File: src/rtl/display_scheduler_if.sv
// Requester/display bundle for display_scheduler.
// master = requester/display side, slave = the scheduler itself.
interface display_scheduler_if #(
    parameter int NUM_REQ = 4
);
    localparam int IW = $clog2(NUM_REQ);

    logic [NUM_REQ-1:0]   ReqValid;
    logic [8*NUM_REQ-1:0] ReqValue;
    logic                 Hold;
    logic                 Next;
    logic [7:0]           DisplayValue;
    logic                 DisplayValid;
    logic [IW-1:0]        SourceIndex;
    logic [NUM_REQ-1:0]   Grant;
    logic                 SlotDone;

    modport master (
        output ReqValid, ReqValue, Hold, Next,
        input  DisplayValue, DisplayValid, SourceIndex, Grant, SlotDone
    );

    modport slave (
        input  ReqValid, ReqValue, Hold, Next,
        output DisplayValue, DisplayValid, SourceIndex, Grant, SlotDone
    );
endinterface

File: src/rtl/display_scheduler.sv
// Round-robin time-sharing of one 8-bit seven-segment display among
// NUM_REQ requesters, with a dwell period per source and a blank gap
// whenever the shown source changes. All outputs are registered.
module display_scheduler #(
    parameter int NUM_REQ = 4,
    parameter int DWELL   = 50_000_000,
    parameter int BLANK   = 5_000_000
) (
    input  logic               Clock,
    input  logic               Reset,
    display_scheduler_if.slave bus
);
    localparam int IW   = $clog2(NUM_REQ);
    localparam int MAXC = (DWELL > BLANK) ? DWELL : BLANK;
    localparam int CW   = $clog2(MAXC);

    typedef enum logic [1:0] {S_IDLE, S_SHOW, S_BLANK} state_t;

    state_t          state;
    logic [IW-1:0]   cur;
    logic [CW-1:0]   dwell_cnt;
    logic [CW-1:0]   blank_cnt;

    logic            nxt_found;
    logic [IW-1:0]   nxt_idx;
    logic [IW-1:0]   probe;
    int              pos;
    logic [7:0]      cur_val;
    logic [7:0]      nxt_val;
    logic            cur_valid;
    logic            slot_end;

    // Round-robin search: first valid requester after cur, cur itself last.
    always_comb begin
        nxt_found = 1'b0;
        nxt_idx   = cur;
        pos       = 0;
        probe     = '0;
        for (int k = 1; k <= NUM_REQ; k++) begin
            pos = int'(cur) + k;
            if (pos >= NUM_REQ) pos = pos - NUM_REQ;
            probe = IW'(pos);
            if (!nxt_found && bus.ReqValid[probe]) begin
                nxt_found = 1'b1;
                nxt_idx   = probe;
            end
        end
    end

    // Current/next source data and the combined slot-end condition; Next
    // and a dropped request both override Hold.
    always_comb begin
        cur_val   = bus.ReqValue[8*int'(cur) +: 8];
        nxt_val   = bus.ReqValue[8*int'(nxt_idx) +: 8];
        cur_valid = bus.ReqValid[cur];
        slot_end  = bus.Next || !cur_valid ||
                    ((dwell_cnt == CW'(DWELL-1)) && !bus.Hold);
    end

    // Scheduler FSM with registered display outputs.
    always_ff @(posedge Clock) begin
        if (Reset) begin
            state            <= S_IDLE;
            cur              <= IW'(NUM_REQ-1);
            dwell_cnt        <= '0;
            blank_cnt        <= '0;
            bus.DisplayValue <= '0;
            bus.DisplayValid <= 1'b0;
            bus.SourceIndex  <= '0;
            bus.Grant        <= '0;
            bus.SlotDone     <= 1'b0;
        end else begin
            bus.SlotDone <= 1'b0;
            case (state)
                S_IDLE: begin
                    if (nxt_found) begin
                        state            <= S_SHOW;
                        cur              <= nxt_idx;
                        dwell_cnt        <= '0;
                        bus.DisplayValue <= nxt_val;
                        bus.DisplayValid <= 1'b1;
                        bus.SourceIndex  <= nxt_idx;
                        bus.Grant        <= {{(NUM_REQ-1){1'b0}}, 1'b1} << nxt_idx;
                    end else begin
                        bus.DisplayValue <= '0;
                        bus.DisplayValid <= 1'b0;
                        bus.SourceIndex  <= '0;
                        bus.Grant        <= '0;
                    end
                end
                S_SHOW: begin
                    if (slot_end) begin
                        bus.SlotDone <= 1'b1;
                        if (!nxt_found) begin
                            state            <= S_IDLE;
                            bus.DisplayValue <= '0;
                            bus.DisplayValid <= 1'b0;
                            bus.SourceIndex  <= '0;
                            bus.Grant        <= '0;
                        end else if (nxt_idx == cur) begin
                            // Sole requester: restart its slot without a gap.
                            dwell_cnt        <= '0;
                            bus.DisplayValue <= cur_val;
                        end else begin
                            // SourceIndex deliberately keeps the old source.
                            state            <= S_BLANK;
                            blank_cnt        <= '0;
                            bus.DisplayValue <= '0;
                            bus.DisplayValid <= 1'b0;
                            bus.Grant        <= '0;
                        end
                    end else begin
                        if (!bus.Hold) dwell_cnt <= dwell_cnt + 1'b1;
                        bus.DisplayValue <= cur_val;
                    end
                end
                S_BLANK: begin
                    if (blank_cnt == CW'(BLANK-1)) begin
                        if (nxt_found) begin
                            state            <= S_SHOW;
                            cur              <= nxt_idx;
                            dwell_cnt        <= '0;
                            bus.DisplayValue <= nxt_val;
                            bus.DisplayValid <= 1'b1;
                            bus.SourceIndex  <= nxt_idx;
                            bus.Grant        <= {{(NUM_REQ-1){1'b0}}, 1'b1} << nxt_idx;
                        end else begin
                            state           <= S_IDLE;
                            bus.SourceIndex <= '0;
                        end
                    end else begin
                        blank_cnt <= blank_cnt + 1'b1;
                    end
                end
                default: state <= S_IDLE;
            endcase
        end
    end
endmodule

File: src/flat_wrapper.sv
// flat-port wrapper written by rule: the top's interface ports become plain ports
module display_scheduler_flat 
#(
    parameter int NUM_REQ = 4,
    parameter int DWELL   = 50_000_000,
    parameter int BLANK   = 5_000_000
)
  (Clock, Reset, bus_ReqValid, bus_ReqValue, bus_Hold, bus_Next, bus_DisplayValue, bus_DisplayValid, bus_SourceIndex, bus_Grant, bus_SlotDone);
  display_scheduler_if #(.NUM_REQ(NUM_REQ)) bus_i ();
  input  logic Clock;
  input  logic Reset;
  input wire logic [$bits(bus_i.ReqValid)-1:0] bus_ReqValid;
  input wire logic [$bits(bus_i.ReqValue)-1:0] bus_ReqValue;
  input wire logic [$bits(bus_i.Hold)-1:0] bus_Hold;
  input wire logic [$bits(bus_i.Next)-1:0] bus_Next;
  output wire logic [$bits(bus_i.DisplayValue)-1:0] bus_DisplayValue;
  output wire logic [$bits(bus_i.DisplayValid)-1:0] bus_DisplayValid;
  output wire logic [$bits(bus_i.SourceIndex)-1:0] bus_SourceIndex;
  output wire logic [$bits(bus_i.Grant)-1:0] bus_Grant;
  output wire logic [$bits(bus_i.SlotDone)-1:0] bus_SlotDone;
  assign bus_i.ReqValid = bus_ReqValid;
  assign bus_i.ReqValue = bus_ReqValue;
  assign bus_i.Hold = bus_Hold;
  assign bus_i.Next = bus_Next;
  assign bus_DisplayValue = bus_i.DisplayValue;
  assign bus_DisplayValid = bus_i.DisplayValid;
  assign bus_SourceIndex = bus_i.SourceIndex;
  assign bus_Grant = bus_i.Grant;
  assign bus_SlotDone = bus_i.SlotDone;
  display_scheduler #(.NUM_REQ(NUM_REQ), .DWELL(DWELL), .BLANK(BLANK)) u_core (.Clock(Clock), .Reset(Reset), .bus(bus_i));
endmodule
File: config.mk
export PLATFORM = asap7
export DESIGN_NAME = display_scheduler_flat
export DESIGN_NICKNAME = d
export VERILOG_FILES = /design/src/rtl/display_scheduler_if.sv /design/src/rtl/display_scheduler.sv /design/src/flat_wrapper.sv
export SDC_FILE = /design/constraint.sdc
export NUM_CORES = 1
export LEC_CHECK = 0
export BUFFER_PORTS_ARGS = -buffer_cell BUFx4_ASAP7_75t_R
export CAP_MARGIN = 20
export CORE_ASPECT_RATIO = 0.9
export CORE_MARGIN = 1.2
export CORE_UTILIZATION = 50
export CORNER = TC
export CTS_CLUSTER_SIZE = 8
export DETAILED_ROUTE_END_ITERATION = 8
export HOLD_SLACK_MARGIN = 3.0
export PLACE_DENSITY = 0.74
export SLEW_MARGIN = 20
export SYNTH_ARGS = -nofsm -noshare
export SYNTH_HDL_FRONTEND = slang
export SYNTH_SLANG_ARGS = --single-unit
File: constraint.sdc
# times in ps, capacitances in fF
create_clock -name Clock -period 390 [get_ports Clock]
set_clock_uncertainty 10 [all_clocks]
set_input_delay 78 -clock Clock [delete_from_list [all_inputs] [get_ports Clock]]
set_output_delay 78 -clock Clock [all_outputs]
set_load 1 [all_outputs]
==> run metrics <==
dominant cells by area after synthesis DFFHQNx1, AND3x1, OA211x2, AOI211x1, OR3x1; multi-input logic area 42.7 sq um; register area share after synthesis 30.3%; nets 689; Tcrit/Tclk final 96.3%; DRT Wirelength 1460 um; Crit Path Max Fanout 20; Via-to-Cell Ratio 7.51; post-DP HPWL 1110 um; Filler cells 721; Ys Warns 1; compound-cell area share of the yosys netlist 30.3%; Seq. cell area 21.0 sq um; largest family of logic cells by synthesized area compound AO/OA/AOI/OAI gates; Worst Slack Setup Final 14.4 ps; Yosys top cell area share 30.3%; Int Power 0.539 mW; Post-Syn Nets 605; Flop pwr share 32.2%; Sw Share 37.2%; area leader, netlist DFFHQNx1; Critical-path top delay cell DFFHQNx1; data arrival time of the worst path 424 ps; Fin Setup TNS 0 ps; final number of hold-violating endpoints 0; ys async rst share 0%; adder-cell share of the synthesized area 0%; share of layout cells above drive strength 1 36.7%; row count 40; Crit path largest cell delay 65 ps; min cycle time layout 376 ps; Levels on crit path 7; status finished, final reports clean; die area 201 sq um; width of the die 14.8 um; NetSw 0.320 mW; Final Cell Area 81.2 sq um; grt total ovfl 0; detailed router's first-iteration violation count 151; XOR/XNOR Fraction of Synth Area 1.62%; CP Buf/Inv Count 0; Max VDD drop 0.00307 V; die height 13.6 um; number of cells in the finished layout apart from fillers 734; wire length of the first global-routing pass 2380 um; dominant synthesized flop cell DFFHQNx1; cell count after synthesis 565; Final Max Tran Viols 0; cells on worst reg2reg path 7; 1st-pass router iterations 4; io pins 56; CTS Buffer Depth 2; crit path kind register to register; Leak 75.3 nW; Crit path required time 439 ps; clock root buffer BUFx4; Syn Area/Cell 0.123 sq um; largest net degree at the start of global routing 33; later-pin clock latency in the skew report 63 ps; Worst Max-Slew Pin Slew 93.4 ps; combinational share of power 49.8%; CP Launch Type register; simple-gate portion of the synthesized area 29.5%; placed insts 718; Synth cell types 35; Worst path top cell family by delay compound AO/OA/AOI/OAI gates; number of remaining DRC errors 0; via count 5,513; DRT antenna net count 0; Inserted Clock Buffers 9; Setup-failing EPs final 0; relative slew slack 70.8%; MaxCap Viol Count 0; initial core utilization 52.0%; routed len/inst 1.99 um; Yosys reg bits 72; total track usage 9.10%; Clk pwr share 18.0%; worst path cell trace AND4x1, AND5x1, AND4x1, OAI22x1, OA21x2, OA21x2, OA211x2; vias in the first global route 5,069; FMAX 2.66 GHz; Post-Synthesis Cell Area 69.4 sq um; CTS tree built; RSZ-0062 raised after global routing no; Ant. Diodes 0; area added between synthesis and finish 17.0%; Crit. End Element register; Hold Crit Depth 2; FF-to-FF setup slack 14 ps; core footprint 134 sq um; port bufs 55; pre-CTS setup slack 7.65 ps; H-tree Lvls 3; clock sinks 72; cts hold-fix bufs 0; placed inst area 79.4 sq um; P per Cell Area 10,600 nW/um^2; hold crit path type input pin to register; Clock transition at path regs 24 ps; GPL Wtd Cong 0.558
==> sequential cells by signal, summed over array words and instances (netlist names) <==
register	count
u_core.state	2
u_core.bus.DisplayValid	1
u_core.bus.DisplayValue	8
u_core.blank_cnt	26
u_core.bus.SourceIndex	2
u_core.bus.Grant	4
u_core.cur	2
u_core.dwell_cnt	26
u_core.bus.SlotDone	1
==> per-stage QoR <==
| stage | total power [mW] | utilization, % | hold WS [ps] |
|---|---|---|---|
| final | 0.860 | 60.8 | 39.3 |
| after global routing | 0.888 | 60.8 | 36.6 |
| after CTS | 0.860 | 60.8 | 38.0 |
| after detailed placement | 0.713 | 59.4 | 47.9 |
| after global placement | 0.709 | 59.4 | 48.4 |
| after floorplan | 0.621 | - | 46.5 |
==> routing by layer <==
layer	track usage (%)	share of wire, %	routed length, um
M4	2.80	9.3	136
M2	21.4	40	588
M3	17.6	48	705
M7	0	0	0
M6	0	0	0
M5	2.58	2.2	32
==> final cells by class <==
type,instances,area share [%]
Timing Repair Buffer,105,12.8
Inverter,70,3.77
Clock inverter,1,0.0898
Tap cell,80,2.87
Clock buffer,15,2.10
Sequential cell,72,25.8
Multi-Input combinational cell,391,52.5
==> cells in the mapped netlist, types with 18 or more instances <==
cell	count
AND3x1	49
INVx1	70
OR4x1	30
BUFx2	24
AOI211x1	22
AO21x1	28
OA211x2	35
OR3x1	40
NAND2x1	32
OA21x2	27
OAI21x1	20
OR2x2	18
DFFHQNx1	72
==> worst register-to-register path, stage by stage, from the launching register on <==
cell	delay, ps
DFFHQNx1	65
AND4x1	38
AND5x1	42
AND4x1	53
OAI22x1	24
OA21x2	32
OA21x2	47
OA211x2	61
==> power groups by stage <==
stage	Combinational (mW)	Sequential (mW)	Clock [mW]
6_report	0.428	0.277	0.154
3_5_place_dp	0.427	0.286	0
4_1_cts	0.428	0.277	0.155
2_1_floorplan	0.337	0.284	0
3_3_place_gp	0.423	0.286	0
5_1_grt	0.448	0.278	0.163
==> path summary, 6_finish.rpt <==
path,startpoint,end
max,u_core.blank_cnt[24]$_SDFFE_PP0P_,u_core.dwell_cnt[23]$_SDFFE_PP0P_
min,Reset,u_core.dwell_cnt[0]$_SDFFE_PP0P_
max reg2reg,u_core.blank_cnt[24]$_SDFFE_PP0P_,u_core.dwell_cnt[23]$_SDFFE_PP0P_
min reg2reg,u_core.bus.DisplayValue[5]$_SDFFE_PP0P_,u_core.bus.DisplayValue[5]$_SDFFE_PP0P_
==> cell usage in the layout, fill, tap and decap left out, drive strengths merged <==
master  count
DFFHQN     72
NAND2      32
AO211       1
AND3       50
OR5         5
OAI21      20
AOI211     22
OA22        3
OA211      35
OR3        40
AND2       15
AO31        8
AO21       29
OAI22       2
OR2        18
OR4        30
NOR2       16
AND4        3
OA31        3
AO221       8
NAND3       3
XOR2        4
INV        71
AND5        2
BUF       120
AOI21       7
NOR3        5
XNOR2       3
OA21       27
==> cell families (layout without fill, tap and decap cells) <==
family          after synthesis  in the layout
buf+inv                     102            191
simple gates                219            219
xor+xnor                      7              7
compound gates              165            165
flops                        72             72
==> timing repair <==
| item | 4_1_cts | 5_1_grt |
|---|---|---|
| endpoints found under the setup margin | 0 | 6 |
| gates resized for setup | 0 | 1 |
| setup buffers | 0 | 0 |
Power figures use the tool's default switching activity.
